[config.mk]
export PLATFORM = asap7
export DESIGN_NAME = crc_stream_engine
export DESIGN_NICKNAME = d
export VERILOG_FILES = /design/src/rtl/crc_stream_engine.sv
export SDC_FILE = /design/constraint.sdc
export NUM_CORES = 1
export LEC_CHECK = 0
export ABC_CLOCK_PERIOD_IN_PS = 1680
export BUFFER_PORTS_ARGS = -buffer_cell BUFx4_ASAP7_75t_R
export CAP_MARGIN = 30
export CORE_MARGIN = 1
export CORE_UTILIZATION = 55
export CORNER = WC
export DETAILED_ROUTE_END_ITERATION = 6
export HOLD_SLACK_MARGIN = 12.0
export MAX_ROUTING_LAYER = M5
export PLACE_DENSITY = 0.77
export REMOVE_ABC_BUFFERS = 1
export SETUP_SLACK_MARGIN = 50.0
export SYNTH_ARGS = -nofsm -noshare
export SYNTH_HDL_FRONTEND = slang
export SYNTH_SLANG_ARGS = --single-unit
[constraint.sdc]
# times in ps, capacitances in fF
create_clock -name clk -period 1680 [get_ports clk]
set_clock_uncertainty 15 [all_clocks]
set_input_delay 336 -clock clk [delete_from_list [all_inputs] [get_ports clk]]
set_output_delay 336 -clock clk [all_outputs]
set_load 2 [all_outputs]
[src/rtl/crc_stream_engine.sv]
// crc_stream_engine
//
// Parametrised streaming CRC engine. It folds a multi-byte-per-beat
// valid/ready stream into a CRC register of up to 32 bits. Frames are
// delimited by sof/eof, and the eof beat may be partial. Each finished
// frame's CRC is held in a one-entry output buffer with its own handshake.
//
// Ports:
//   clk, rst      clock and asynchronous active-high reset
//   in_valid      input beat valid
//   in_ready      input beat accepted when in_valid & in_ready
//   in_data       input beat; the most significant byte is processed first
//   in_sof        first beat of a frame
//   in_eof        last beat of a frame
//   in_nbytes     number of valid left-justified bytes on the eof beat
//   out_valid     frame result available
//   out_ready     result consumed when out_valid & out_ready
//   out_crc       final CRC after output reflection and XOR
//   out_match     raw final register equals the good-frame residue
//   drop_cnt      saturating count of beats discarded outside a frame

module crc_stream_engine #(
    parameter int               CRC_W   = 16,
    parameter logic [CRC_W-1:0] POLY    = 16'h1021,
    parameter logic [CRC_W-1:0] INIT    = 16'hFFFF,
    parameter logic [CRC_W-1:0] XOR_OUT = 16'h0000,
    parameter bit               REFIN   = 1'b0,
    parameter bit               REFOUT  = 1'b0,
    parameter logic [CRC_W-1:0] RESIDUE = 16'h0000,
    parameter int               DATA_W  = 32
) (
    input  logic                        clk,
    input  logic                        rst,
    input  logic                        in_valid,
    output logic                        in_ready,
    input  logic [DATA_W-1:0]           in_data,
    input  logic                        in_sof,
    input  logic                        in_eof,
    input  logic [$clog2(DATA_W/8):0]   in_nbytes,
    output logic                        out_valid,
    input  logic                        out_ready,
    output logic [CRC_W-1:0]            out_crc,
    output logic                        out_match,
    output logic [7:0]                  drop_cnt
);

    localparam int NB = DATA_W / 8;

    typedef enum logic {
        IDLE,
        ACCUM
    } state_t;

    state_t             state, state_next;
    logic [CRC_W-1:0]   crc_reg, crc_next;
    logic [CRC_W-1:0]   folded;
    logic [CRC_W-1:0]   out_crc_next;
    logic               out_valid_next;
    logic               out_match_next;
    logic [7:0]         drop_next;
    logic               accept;
    int                 eff_n;

    function automatic logic [7:0] reflect8(input logic [7:0] v);
        logic [7:0] r;
        for (int i = 0; i < 8; i++) r[i] = v[7-i];
        return r;
    endfunction

    function automatic logic [CRC_W-1:0] reflect_crc(input logic [CRC_W-1:0] v);
        logic [CRC_W-1:0] r;
        for (int i = 0; i < CRC_W; i++) r[i] = v[CRC_W-1-i];
        return r;
    endfunction

    // Bit-serial MSB-first division unrolled over every byte lane. Lanes at
    // or beyond nuse are skipped, which handles the partial eof beat.
    function automatic logic [CRC_W-1:0] fold(input logic [CRC_W-1:0] seed,
                                              input logic [DATA_W-1:0] data,
                                              input int nuse);
        logic [CRC_W-1:0] c;
        logic [7:0]       bt;
        logic             fb;
        c = seed;
        for (int b = 0; b < NB; b++) begin
            bt = data[DATA_W-1-8*b -: 8];
            if (REFIN) bt = reflect8(bt);
            if (b < nuse) begin
                for (int i = 7; i >= 0; i--) begin
                    fb = c[CRC_W-1] ^ bt[i];
                    c  = {c[CRC_W-2:0], 1'b0};
                    if (fb) c = c ^ POLY;
                end
            end
        end
        return c;
    endfunction

    // A pending result blocks new input so that the single-entry buffer is
    // never overwritten.
    assign in_ready = !out_valid;
    assign accept   = in_valid && in_ready;

    // An out-of-range byte count on the eof beat means a full beat.
    always_comb begin
        eff_n = NB;
        if (in_eof && (in_nbytes != '0) && (int'(in_nbytes) <= NB))
            eff_n = int'(in_nbytes);
    end

    // A sof beat always reseeds, which also abandons any open frame.
    assign folded = fold(in_sof ? INIT : crc_reg, in_data, eff_n);

    // Next-state and datapath decisions for one accepted beat.
    always_comb begin
        state_next     = state;
        crc_next       = crc_reg;
        out_valid_next = out_valid && !out_ready;
        out_crc_next   = out_crc;
        out_match_next = out_match;
        drop_next      = drop_cnt;
        if (accept) begin
            if (in_sof || (state == ACCUM)) begin
                if (in_eof) begin
                    state_next     = IDLE;
                    crc_next       = INIT;
                    out_valid_next = 1'b1;
                    out_crc_next   = (REFOUT ? reflect_crc(folded) : folded) ^ XOR_OUT;
                    out_match_next = (folded == RESIDUE);
                end else begin
                    state_next = ACCUM;
                    crc_next   = folded;
                end
            end else if (drop_cnt != 8'hFF) begin
                drop_next = drop_cnt + 8'd1;
            end
        end
    end

    // State, CRC register and output buffer.
    always_ff @(posedge clk or posedge rst) begin
        if (rst) begin
            state     <= IDLE;
            crc_reg   <= INIT;
            out_valid <= 1'b0;
            out_crc   <= '0;
            out_match <= 1'b0;
            drop_cnt  <= '0;
        end else begin
            state     <= state_next;
            crc_reg   <= crc_next;
            out_valid <= out_valid_next;
            out_crc   <= out_crc_next;
            out_match <= out_match_next;
            drop_cnt  <= drop_next;
        end
    end

endmodule
[asap7_excerpts/config.mk]
# Some lines of asap7/config.mk
# A value set with ?= is a default, which the design's own settings replace.
export DONT_USE_CELLS          = *x1p*_ASAP7* *xp*_ASAP7*
export DONT_USE_CELLS          += SDF* ICG*
export MIN_ROUTING_LAYER       ?= M2
export MIN_CLK_ROUTING_LAYER   ?= M4
export MAX_ROUTING_LAYER       ?= M7
[asap7_excerpts/tech.lef]
# Some lines of asap7/lef/asap7_tech_1x_201209.lef
LAYER M2
  TYPE ROUTING ;
  DIRECTION HORIZONTAL ;
  WIDTH 0.018 ;
  PITCH 0.045 0.036 ;
END M2
LAYER M3
  TYPE ROUTING ;
  DIRECTION VERTICAL ;
  PITCH 0.036 ;
  WIDTH 0.018 ;
END M3
LAYER M4
  TYPE ROUTING ;
  DIRECTION HORIZONTAL ;
  PITCH 0.048 ;
  WIDTH 0.024 ;
END M4
LAYER M5
  TYPE ROUTING ;
  DIRECTION VERTICAL ;
  PITCH 0.048 ;
  WIDTH 0.024 ;
END M5
LAYER M6
  TYPE ROUTING ;
  DIRECTION HORIZONTAL ;
  PITCH 0.064 ;
  WIDTH 0.032 ;
END M6
LAYER M7
  TYPE ROUTING ;
  DIRECTION VERTICAL ;
  PITCH 0.064 ;
  WIDTH 0.032 ;
  TYPE ROUTING ;
  DIRECTION VERTICAL ;
END M7
# Some lines of asap7/lef/asap7sc7p5t_28_R_1x_220121a.lef
SITE asap7sc7p5t
  CLASS CORE ;
  SIZE 0.054 BY 0.270 ;
END asap7sc7p5t
[asap7_excerpts/setRC.tcl]
# Some lines of asap7/setRC.tcl
# kohm/um and fF/um, for estimates until the routed wires are extracted.
set_layer_rc -layer M2 -resistance 4.62311E-02 -capacitance 1.84542E-01
set_layer_rc -layer M3 -resistance 3.63251E-02 -capacitance 1.53955E-01
set_layer_rc -layer M4 -resistance 2.03083E-02 -capacitance 1.89434E-01
set_layer_rc -layer M5 -resistance 1.93005E-02 -capacitance 1.71593E-01
set_layer_rc -layer M6 -resistance 1.18619E-02 -capacitance 1.76146E-01
set_layer_rc -layer M7 -resistance 1.25311E-02 -capacitance 1.47030E-01
set_wire_rc -signal -resistance 3.23151E-02 -capacitance 1.73323E-01
set_wire_rc -clock -resistance 5.13971E-02 -capacitance 1.44549E-01
[asap7_excerpts/cells.lib]
/* An excerpt, not the whole library; the values are those that the flow read. It holds, for a
   selection of cell families, the type with the most instances after synthesis. Some cells of the
   worst setup path after synthesis are included. Delay tables are given for some arcs of that path,
   cut to the rows and columns near its slews and loads. Where several tables fit an arc's edges,
   the slowest sets its delay; tables that set no delay on this path are left out. The other tables
   are samples, cut to their first index points. Units and nominal conditions, the same in each
   file, are given once. Everything else is left out. */
/* asap7/lib/NLDM/asap7sc7p5t_AO_RVT_SS_nldm_211120.lib.gz */
library (asap7sc7p5t_AO_RVT_SS_nldm_211120) {
  delay_model : table_lookup;
  capacitive_load_unit (1,ff);
  leakage_power_unit : "1pW";
  time_unit : "1ps";
  voltage_unit : "1V";
  nom_temperature : 100;
  nom_voltage : 0.63;
  operating_conditions (PVT_0P63V_100C) {
    process : 1;
    temperature : 100;
    voltage : 0.63;
  }
  lu_table_template (delay_template_7x7_x1) {
    variable_1 : input_net_transition;
    variable_2 : total_output_net_capacitance;
  }
  cell (AO21x1_ASAP7_75t_R) {
    area : 0.08748;
    leakage_power () {
      value : 1595.57;
    }
    pin (Y) {
      direction : output;
      function : "(A1 * A2) + (B)";
      max_capacitance : 46.08;
    }
    pin (A1) {
      direction : input;
      capacitance : 0.514506;
    }
    pin (A2) {
      direction : input;
      capacitance : 0.528252;
    }
    pin (B) {
      direction : input;
      capacitance : 0.529141;
    }
  }
  cell (AO32x1_ASAP7_75t_R) {
    area : 0.11664;
    pin (Y) {
      direction : output;
      function : "(A1 * A2 * A3) + (B1 * B2)";
      max_capacitance : 46.08;
      timing () {
        related_pin : "A2";
        timing_sense : positive_unate;
        timing_type : combinational;
        when : "(A1 * A3 * B1 * !B2)";
        cell_rise (delay_template_7x7_x1) {
          index_1 ("20, 40");
          index_2 ("0.72, 1.44, 2.88");
          values ( \
            "36.5737, 42.472, 52.7516", \
            "41.4981, 47.4199, 57.7068" \
          );
        }
      }
    }
    pin (A1) {
      direction : input;
      capacitance : 0.466978;
    }
    pin (A2) {
      direction : input;
      capacitance : 0.382854;
    }
    pin (A3) {
      direction : input;
      capacitance : 0.431154;
    }
    pin (B1) {
      direction : input;
      capacitance : 0.415392;
    }
    pin (B2) {
      direction : input;
      capacitance : 0.373094;
    }
  }
}
/* asap7/lib/NLDM/asap7sc7p5t_INVBUF_RVT_SS_nldm_220122.lib.gz */
library (asap7sc7p5t_INVBUF_RVT_SS_nldm_211120) {
  lu_table_template (delay_template_7x7_x1) {
    variable_1 : input_net_transition;
    variable_2 : total_output_net_capacitance;
  }
  cell (BUFx3_ASAP7_75t_R) {
    area : 0.08748;
    pin (Y) {
      direction : output;
      function : "A";
      max_capacitance : 92.16;
      timing () {
        related_pin : "A";
        timing_sense : positive_unate;
        timing_type : combinational;
        cell_fall (delay_template_7x7_x1) {
          index_1 ("5, 10, 20");
          index_2 ("2.88, 5.76");
          values ( \
            "28.1881, 33.8516", \
            "29.8185, 35.4588", \
            "33.4763, 39.1304" \
          );
        }
      }
    }
    pin (A) {
      direction : input;
      capacitance : 0.587707;
    }
  }
  cell (INVx1_ASAP7_75t_R) {
    area : 0.04374;
    leakage_power () {
      value : 707.158;
    }
    pin (Y) {
      direction : output;
      function : "!A";
      max_capacitance : 46.08;
    }
    pin (A) {
      direction : input;
      capacitance : 0.578766;
    }
  }
}
/* asap7/lib/NLDM/asap7sc7p5t_OA_RVT_SS_nldm_211120.lib.gz */
library (asap7sc7p5t_OA_RVT_SS_nldm_211120) {
  lu_table_template (delay_template_7x7_x1) {
    variable_1 : input_net_transition;
    variable_2 : total_output_net_capacitance;
  }
  cell (OA211x2_ASAP7_75t_R) {
    area : 0.11664;
    pin (Y) {
      direction : output;
      function : "(A1 * B * C) + (A2 * B * C)";
      max_capacitance : 92.16;
      timing () {
        related_pin : "A2";
        timing_sense : positive_unate;
        timing_type : combinational;
        cell_fall (delay_template_7x7_x1) {
          index_1 ("40, 80");
          index_2 ("1.44, 2.88");
          values ( \
            "58.2497, 64.3504", \
            "70.5449, 76.6304" \
          );
        }
      }
    }
    pin (A1) {
      direction : input;
      capacitance : 0.452518;
    }
    pin (A2) {
      direction : input;
      capacitance : 0.481403;
    }
    pin (B) {
      direction : input;
      capacitance : 0.364942;
    }
    pin (C) {
      direction : input;
      capacitance : 0.375156;
    }
  }
}
/* asap7/lib/NLDM/asap7sc7p5t_SEQ_RVT_SS_nldm_220123.lib */
library (asap7sc7p5t_SEQ_RVT_SS_nldm_220123) {
  power_lut_template (passive_power_template_7x1) {
    variable_1 : input_transition_time;
  }
  cell (DFFASRHQNx1_ASAP7_75t_R) {
    area : 0.37908;
    leakage_power () {
      value : 4004.39;
    }
    pin (QN) {
      direction : output;
      function : "IQN";
      max_capacitance : 46.08;
    }
    pin (CLK) {
      direction : input;
      capacitance : 0.433982;
      internal_power () {
        when : "(!D * !RESETN * !SETN * !QN)";
        rise_power (passive_power_template_7x1) {
          index_1 ("5, 10");
          values ( \
            "0.212268, 0.210696" \
          );
        }
      }
    }
    pin (D) {
      direction : input;
      capacitance : 0.527811;
    }
    pin (RESETN) {
      direction : input;
      capacitance : 0.704025;
    }
    pin (SETN) {
      direction : input;
      capacitance : 1.02641;
    }
    ff (IQN,IQNN) {
      clear : "!SETN";
      clocked_on : "CLK";
      next_state : "!D";
      preset : "!RESETN";
    }
  }
}
/* asap7/lib/NLDM/asap7sc7p5t_SIMPLE_RVT_SS_nldm_211120.lib.gz */
library (asap7sc7p5t_SIMPLE_RVT_SS_nldm_211120) {
  lu_table_template (delay_template_7x7_x1) {
    variable_1 : input_net_transition;
    variable_2 : total_output_net_capacitance;
  }
  power_lut_template (power_template_7x7_x1) {
    variable_1 : input_transition_time;
    variable_2 : total_output_net_capacitance;
  }
  cell (AND5x1_ASAP7_75t_R) {
    area : 0.11664;
    pin (Y) {
      direction : output;
      function : "(A * B * C * D * E)";
      max_capacitance : 368.64;
      timing () {
        related_pin : "D";
        timing_sense : positive_unate;
        timing_type : combinational;
        cell_rise (delay_template_7x7_x1) {
          index_1 ("10, 20, 40");
          index_2 ("5.76, 11.52");
          values ( \
            "92.2063, 129.976", \
            "94.3421, 132.114", \
            "97.9564, 135.735" \
          );
        }
      }
    }
    pin (A) {
      direction : input;
      capacitance : 0.481024;
    }
    pin (B) {
      direction : input;
      capacitance : 0.433086;
    }
    pin (C) {
      direction : input;
      capacitance : 0.431762;
    }
    pin (D) {
      direction : input;
      capacitance : 0.431474;
    }
    pin (E) {
      direction : input;
      capacitance : 0.469494;
    }
  }
  cell (NAND2x1_ASAP7_75t_R) {
    area : 0.08748;
    pin (Y) {
      direction : output;
      function : "(!A) + (!B)";
      max_capacitance : 46.08;
      timing () {
        related_pin : "B";
        timing_sense : negative_unate;
        timing_type : combinational;
        cell_rise (delay_template_7x7_x1) {
          index_1 ("5, 10, 20");
          index_2 ("0.72, 1.44, 2.88");
          values ( \
            "12.3744, 17.2705, 26.6898", \
            "13.9611, 18.9133, 28.3629", \
            "17.548, 22.3197, 31.8669" \
          );
        }
      }
    }
    pin (A) {
      direction : input;
      capacitance : 0.924899;
    }
    pin (B) {
      direction : input;
      capacitance : 0.924444;
    }
  }
  cell (NOR3x1_ASAP7_75t_R) {
    area : 0.16038;
    pin (Y) {
      direction : output;
      function : "(!A * !B * !C)";
      max_capacitance : 46.08;
      timing () {
        related_pin : "B";
        timing_sense : negative_unate;
        timing_type : combinational;
        cell_fall (delay_template_7x7_x1) {
          index_1 ("20, 40, 80");
          index_2 ("1.44, 2.88");
          values ( \
            "23.2629, 30.4807", \
            "30.6084, 38.2149", \
            "42.0527, 51.9829" \
          );
        }
      }
    }
    pin (A) {
      direction : input;
      capacitance : 1.23665;
    }
    pin (B) {
      direction : input;
      capacitance : 1.19875;
    }
    pin (C) {
      direction : input;
      capacitance : 1.15363;
    }
  }
  cell (XNOR2x2_ASAP7_75t_R) {
    area : 0.16038;
    leakage_power () {
      value : 3279.96;
    }
    pin (Y) {
      direction : output;
      function : "(A * B) + (!A * !B)";
      max_capacitance : 92.16;
      internal_power () {
        related_pin : "B";
        when : "!A";
        rise_power (power_template_7x7_x1) {
          index_1 ("5, 10");
          index_2 ("1.44, 2.88, 5.76");
          values ( \
            "0.379542, 0.384957, 0.390199", \
            "0.376069, 0.38137, 0.386632" \
          );
        }
      }
    }
    pin (A) {
      direction : input;
      capacitance : 0.902191;
    }
    pin (B) {
      direction : input;
      capacitance : 0.858791;
    }
  }
}
# Word level (Yosys, flattened, before mapping)
# Index checks and enable logic that the tools add are counted.
[classes]
n_eq_ne = 1
bitwise_logic = 65
muxes = 71
add_sub_neg = 1
n_reduce_logical = 12
order_cmp = 5
[op_table]
columns = ["op", "n"]
rows = [
  ["$mux 16", 34],
  ["$mux 13", 32],
  ["$not 3->3", 32],
  ["$lt 3x32->1 const A", 2],
  ["$lt 1x32->1 const A", 1],
  ["$lt 2x32->1 const A", 1],
  ["$xor 1x1->1", 32],
  ["$logic_not 16->1", 1],
  ["$add 8x1->8 const B", 1],
  ["$ne 8x8->1 const B", 1],
  ["$reduce_and 3->1", 2],
  ["$logic_and 1x1->1", 4],
  ["$mux 1", 4],
  ["$le 3x3->1 const B", 1],
  ["$mux 3", 1],
  ["$reduce_bool 3->1", 1],
  ["$logic_not 1->1", 2],
  ["$reduce_and 2->1", 1],
  ["$logic_or 1x1->1", 1],
  ["$not 1->1", 1],
]
[totals]
output_inout_bits = 27
in_bits = 41
word_cells = 161
register_bits = 43

# Depth between registers and ports, before layout
[logic_depth]
word_depth = 100
ltp_mapped = 19
ltp_nobuf = 15

# Worst setup path after synthesis
# Ideal clock, no wire load.
[synth_path]
path_kind = "input to register"
startpoint = "in in_data[30]"
endpoint = "reg out_match"
n_path_buf = 3
path_stages = 18
t_required_ps = 1632.0
arrival_ps = 1151.7
path_slack_ps = 480.4
path_cell_list = "BUFx6f -> XNOR2x2 -> NOR3x1 -> OA211x2 -> OR3x1 -> AO221x1 -> BUFx3 -> NAND2x1 -> XNOR2x2 -> XOR2x1 -> XNOR2x1 -> XOR2x2 -> XNOR2x2 -> NAND2x1 -> AND5x1 -> AND5x1 -> AO32x1 -> BUFx3"
[synth_between]
elab_chain_cells = 64
word_cells_on_any_way = 101
[synth_rtl]
columns = ["element", "line_no", "source"]
rows = [
  ["start: declaration", "36", "input logic [DATA_W-1:0] in_data,"],
  ["$xor 1x1->1 *", "90", "fb = c[CRC_W-1] ^ bt[i];"],
  ["$mux 13 *", "92", "if (fb) c = c ^ POLY;"],
  ["$mux 16 *", "88", "if (b < nuse) begin"],
  ["$mux 13", "92", ""],
  ["$mux 16 *", "88", ""],
  ["$mux 13", "92", ""],
  ["$mux 16 *", "88", ""],
  ["$mux 13", "92", ""],
  ["[... 47 more ...]", "n/a", ""],
  ["$mux 16", "88", ""],
  ["$mux 13", "92", ""],
  ["$mux 16", "88", ""],
  ["$not 3->3 (no source line)", "n/a", ""],
  ["$mux 13", "92", ""],
  ["$mux 16 (2 in a row)", "88", ""],
  ["$mux 16 *", "88", ""],
  ["$logic_not 16->1 *", "129", "out_match_next = (folded == RESIDUE);"],
  ["end signal: assignment", "154", "out_match <= out_match_next;"],
  ["end: declaration", "43", "output logic out_match,"],
]
# Every way passes the cells marked *; elsewhere a longest branch is shown, timed or not. The select of a mux whose other input is x is not followed.
# A chain may end at the register's enable or synchronous reset.

# Final worst setup path
[layout_path]
startpoint = "in in_sof"
endpoint = "reg out_match"
[layout_between]
elab_chain_cells = 66
word_cells_on_any_way = 132
[layout_rtl]
columns = ["element", "line_no", "source"]
rows = [
  ["start: declaration", "37", "input logic in_sof,"],
  ["$mux 16", "112", "assign folded = fold(in_sof ? INIT : crc_reg, in_data, eff_n);"],
  ["$xor 1x1->1 (tied with other cells)", "90", ""],
  ["$mux 13 (tied with other cells)", "92", ""],
  ["$mux 16 (tied with other cells)", "88", ""],
  ["$mux 13 (tied with other cells)", "92", ""],
  ["$mux 16 (tied with other cells)", "88", ""],
  ["$mux 13 or $mux 16 (tied branches)", "92, 88", ""],
  ["$mux 16 (tied with other cells)", "88", ""],
  ["[... 50 more ...]", "n/a", ""],
  ["$mux 16 (tied with other cells)", "88", ""],
  ["$mux 13 (tied with other cells)", "92", ""],
  ["$mux 16 (tied with other cells)", "88", ""],
  ["$mux 13 (tied with other cells)", "92", ""],
  ["$mux 16 (tied with other cells)", "88", ""],
  ["$mux 13 or $mux 16 (tied branches)", "92, 88", ""],
  ["$mux 16", "88", ""],
  ["$logic_not 16->1", "129", ""],
]
# Several ways; a longest one is shown, not always the timed one. The select of a mux whose other input is x is not followed.

# Use of the excerpt's cells after synthesis
[synth_cell_usage]
columns = ["cell", "n", "area_um2"]
rows = [
  ["XNOR2x2", 63, 10.104],
  ["AO21x1", 52, 4.549],
  ["INVx1", 50, 2.187],
  ["DFFASRHQNx1", 43, 16.300],
  ["NAND2x1", 37, 3.237],
  ["OA211x2", 20, 2.333],
  ["AND5x1", 12, 1.400],
  ["NOR3x1", 10, 1.604],
  ["BUFx3", 9, 0.787],
  ["AO32x1", 2, 0.233],
  ["types not in the excerpt (32)", 389, 45.213],
  ["total", 687, 87.947],
]

# Worst setup path after synthesis, arc by arc
# Ideal clock, no wire load.
[synth_path_start]
path_kind = "input to register"
input_arrival_ps = 336.0
[synth_path_arcs]
columns = ["cell", "pins", "edges", "input_transition_ps", "fanout", "load_cap_fF", "arc_delay_ps", "t_out_ps"]
rows = [
  ["BUFx6f", "A -> Y", "fall -> fall", 0.0, 7, 5.04, 24.1, 360.1],
  ["XNOR2x2", "A -> Y", "fall -> rise", 15.8, 9, 7.63, 67.3, 427.4],
  ["NOR3x1", "B -> Y", "rise -> fall", 61.8, 4, 2.43, 43.0, 470.3],
  ["OA211x2", "A2 -> Y", "fall -> fall", 43.9, 3, 2.04, 62.0, 532.4],
  ["OR3x1", "B -> Y", "fall -> fall", 27.6, 2, 1.57, 53.6, 586.0],
  ["AO221x1", "B2 -> Y", "fall -> fall", 27.9, 1, 0.59, 46.7, 632.7],
  ["BUFx3", "A -> Y", "fall -> fall", 18.0, 5, 4.18, 35.3, 668.1],
  ["NAND2x1", "A -> Y", "fall -> rise", 21.4, 1, 0.86, 21.7, 689.8],
  ["XNOR2x2", "B -> Y", "rise -> fall", 28.5, 2, 2.27, 61.5, 751.3],
  ["XOR2x1", "B -> Y", "fall -> fall", 23.1, 1, 1.40, 41.8, 793.1],
  ["XNOR2x1", "B -> Y", "fall -> fall", 24.1, 3, 3.06, 43.8, 836.8],
  ["XOR2x2", "A -> Y", "fall -> rise", 39.3, 3, 2.29, 61.9, 898.8],
  ["XNOR2x2", "B -> Y", "rise -> fall", 26.1, 1, 0.92, 55.6, 954.4],
  ["NAND2x1", "B -> Y", "fall -> rise", 16.4, 2, 0.88, 17.3, 971.7],
  ["AND5x1", "C -> Y", "rise -> rise", 30.4, 1, 0.43, 60.0, 1031.7],
  ["AND5x1", "D -> Y", "rise -> rise", 21.9, 1, 0.38, 59.4, 1091.1],
  ["AO32x1", "A2 -> Y", "rise -> rise", 21.0, 1, 0.59, 35.7, 1126.8],
  ["BUFx3", "A -> Y", "rise -> rise", 20.2, 1, 0.53, 24.8, 1151.7],
]
[synth_path_end]
arrival_ps = 1151.7
t_required_ps = 1632.0
path_slack_ps = 480.4

==> out/qor.csv <==
metric,value,unit
status,completed,
Final Max Slew Viols,0,
synth warn,1,
GRT Overall Usage,14.0,%
fraction of layout cells with a size suffix above 1,39.1,%
Clock Latency Late Sink,83,ps
simple-gate share of the synthesized area,27.7,%
vias post-DR,6838,
WL/cell,2.21,um
Critical Path Sink,out_match,
grt ovf,0,
Num CTS Buffers,5,
Hold Path Class,reg -> reg,
Die ar.,214,um^2
Adder-Cell Fraction of Synth Area,0,%
Fillers,884,
capturing point of the worst reg2reg path,out_match,
RR Startpoint,crc_reg[12],
Post-CTS Setup Bufs,0,
global-route wire length before repair,3040,um
RePlAce Congestion,0.634,
PortBufs,67,
post-CTS sizing,0,
# hold bufs at CTS,0,
Syn Inst Count,687,
Max Root-Sink Buffers,2,
largest family of logic cells by synthesized area,compound AO/OA/AOI/OAI gates,
Die Wd,14.6,um
DR WL M4,175,um
area of the multi-input gates,66.0,um^2
Post-Syn Area,87.9,um^2
drt pass-1 iters,6,
Final HPWL DP,1580,um
Fmax,741,MHz
Max-Slew Margin vs Limit,18.4,%
Routed WL,1900,um
H-Tree Depth,2,
max-cap check violation count,0,
Die Ht,14.6,um
number of global-route vias before repair,6237,
most frequent cells in the layout,"BUFx4 (72), XNOR2x2 (63), AO21x1 (52)",
RSZ-0062 raised after global routing,false,
CP Data Arrival Time,1386,ps
DR DRC count,0,
placed cell count,854,
clock-pin slew of the registers on the worst-case setup and hold paths,35,ps
"commonest non-fill, non-tap cell in the layout",BUFx4,
setup TNS,0,ps
"Req. time, crit path",1716,ps
Vias/cell,7.94,
"Async S/R FF share, synth",100,%
post-synthesis compound-gate area fraction,29.8,%
Final setup viols,0,
Slew @ Worst Pin,261,ps
Crit. Startpoint,in_sof,
DR iter-0 viols,198,
# diodes,0,
register area share after synthesis,18.5,%
"FF+latch count, synth",43,
startpoint types,input port,
Reg2Reg Setup Slack,639,ps
area share of xor/xnor cells in the synthesized design,17.5,%
I/O pins,68,
CP Max Fanout,53,
P&R area growth vs syn,10.2,%
M3 Wirelength,978,um
Worst Reg-to-Reg Cells,15,
initial core utilization,56.3,%
Tcrit/Tclk final,80.3,%
FF/Latch Area,16.3,um^2
critical path capture point type,flip-flop,
# nets final,810,
core region area,156,um^2
ys flop type,DFFASRHQNx1,
syn avg cell area,0.128,um^2
Root Buffer,BUFx4,
Post-Layout Cell Count,861,
distinct cell type count of the synthesized netlist,42,
clk sink count,43,
Row Count,46,
CTS tree,done,
Crit Path Class,in -> reg,
M2 wire length,716,um
Period minus WS final,1349,ps
largest net degree at the start of global routing,54,
ANT nets after route,0,
Final Hold Viols,0,
==> layer usage <==
metal	part of all wire, %	GRT usage [%]	vias to the layer above
M7	0	-	-
M6	0	-	0
M5	1.6	1.53	0
M4	9.2	1.47	47
M3	51	23.1	446
M2	38	25.8	3741
M1	-	-	2604
==> cells by family (layout without fill, tap and decap cells) <==
logic type / after synthesis / after routing
buf+inv: 90 / 130
xor+xnor: 95 / 95
simple gates: 250 / 250
flops: 43 / 43
other cells: 1 / 43
compound gates: 208 / 208
==> worst min path at each step <==
stage               startpoint         end  slack (ps)  cells after the start
floorplan           out_crc[0]  out_crc[0]          66                      1
global placement    out_crc[0]  out_crc[0]          70                      1
detailed placement  out_crc[0]  out_crc[0]          70                      1
CTS                 out_crc[0]  out_crc[0]          70                      1
global route        out_crc[0]  out_crc[0]          73                      1
finish              out_crc[0]  out_crc[0]          69                      1
==> stage by stage <==
step / hold WS [ps] / worst slack [ps] / util [%] / instance area, um^2
3_5_place_dp: 70.5 / 259 / 61.6 / 96.3
4_1_cts: 69.9 / 348 / 62.0 / 97.0
5_1_grt: 72.7 / 309 / 62.0 / 97.0
3_3_place_gp: 70.1 / 282 / 61.6 / 96.3
2_1_floorplan: 66.2 / 462 / - / 86.3
6_report: 69.4 / 331 / 62.0 / 97.0
==> area by class of cell <==
class	instances	share of cell area, %
well taps	92	2.77
flip-flops and latches	43	16.8
tie cells	43	1.94
inverters	50	2.27
clock inverters	1	0.0752
multi-input cells	553	68.0
repair buffers	73	7.50
clock buffers	6	0.602
==> cell usage after synthesis, types with 2 or more instances <==
cell          n  area (um^2)
NAND2x1      37         3.24
XNOR2x1      10         1.75
BUFx2        25         1.82
XOR2x1        3        0.525
AO31x2        7         1.63
AO221x1       2        0.292
AO21x2        3        0.306
BUFx3         9        0.787
XNOR2x2      63         10.1
AO22x1        3        0.394
AND5x1       12         1.40
OA21x2       41         4.18
AOI22x1      20         2.92
BUFx6f        5        0.729
DFFASRHQNx1  43         16.3
NOR3x1       10         1.60
OR3x1        39         3.41
OAI21x1      18         2.10
OR4x1        24         2.45
AND2x2       39         3.41
INVx1        50         2.19
AND3x1       27         2.36
NOR2x1       20         1.75
AOI221x1      4        0.816
OA211x2      20         2.33
AND4x1       16         1.63
OR2x2         8        0.700
AO211x2      12         2.80
NAND3x1       6        0.962
AOI211x1      4        0.700
AO32x1        2        0.233
OA31x2        5         1.09
AOI21x1      13         1.52
XOR2x2       19         3.05
AO21x1       52         4.55
OR5x1        10         1.17
==> critical path, cell delays in order <==
cell     delay [ps]
BUFx4            85
INVx1           160
AND2x2           68
XNOR2x2          62
XNOR2x1          66
XNOR2x2          85
XNOR2x2          48
AO21x1           41
OA21x2           40
OA31x2           46
XNOR2x1          46
XNOR2x2          74
AOI22x1          39
AND5x1           71
AND5x1           61
AO32x1           37
Power is not shown: default switching activity piles up to over one toggle a cycle in this logic, so the estimate is an artifact.
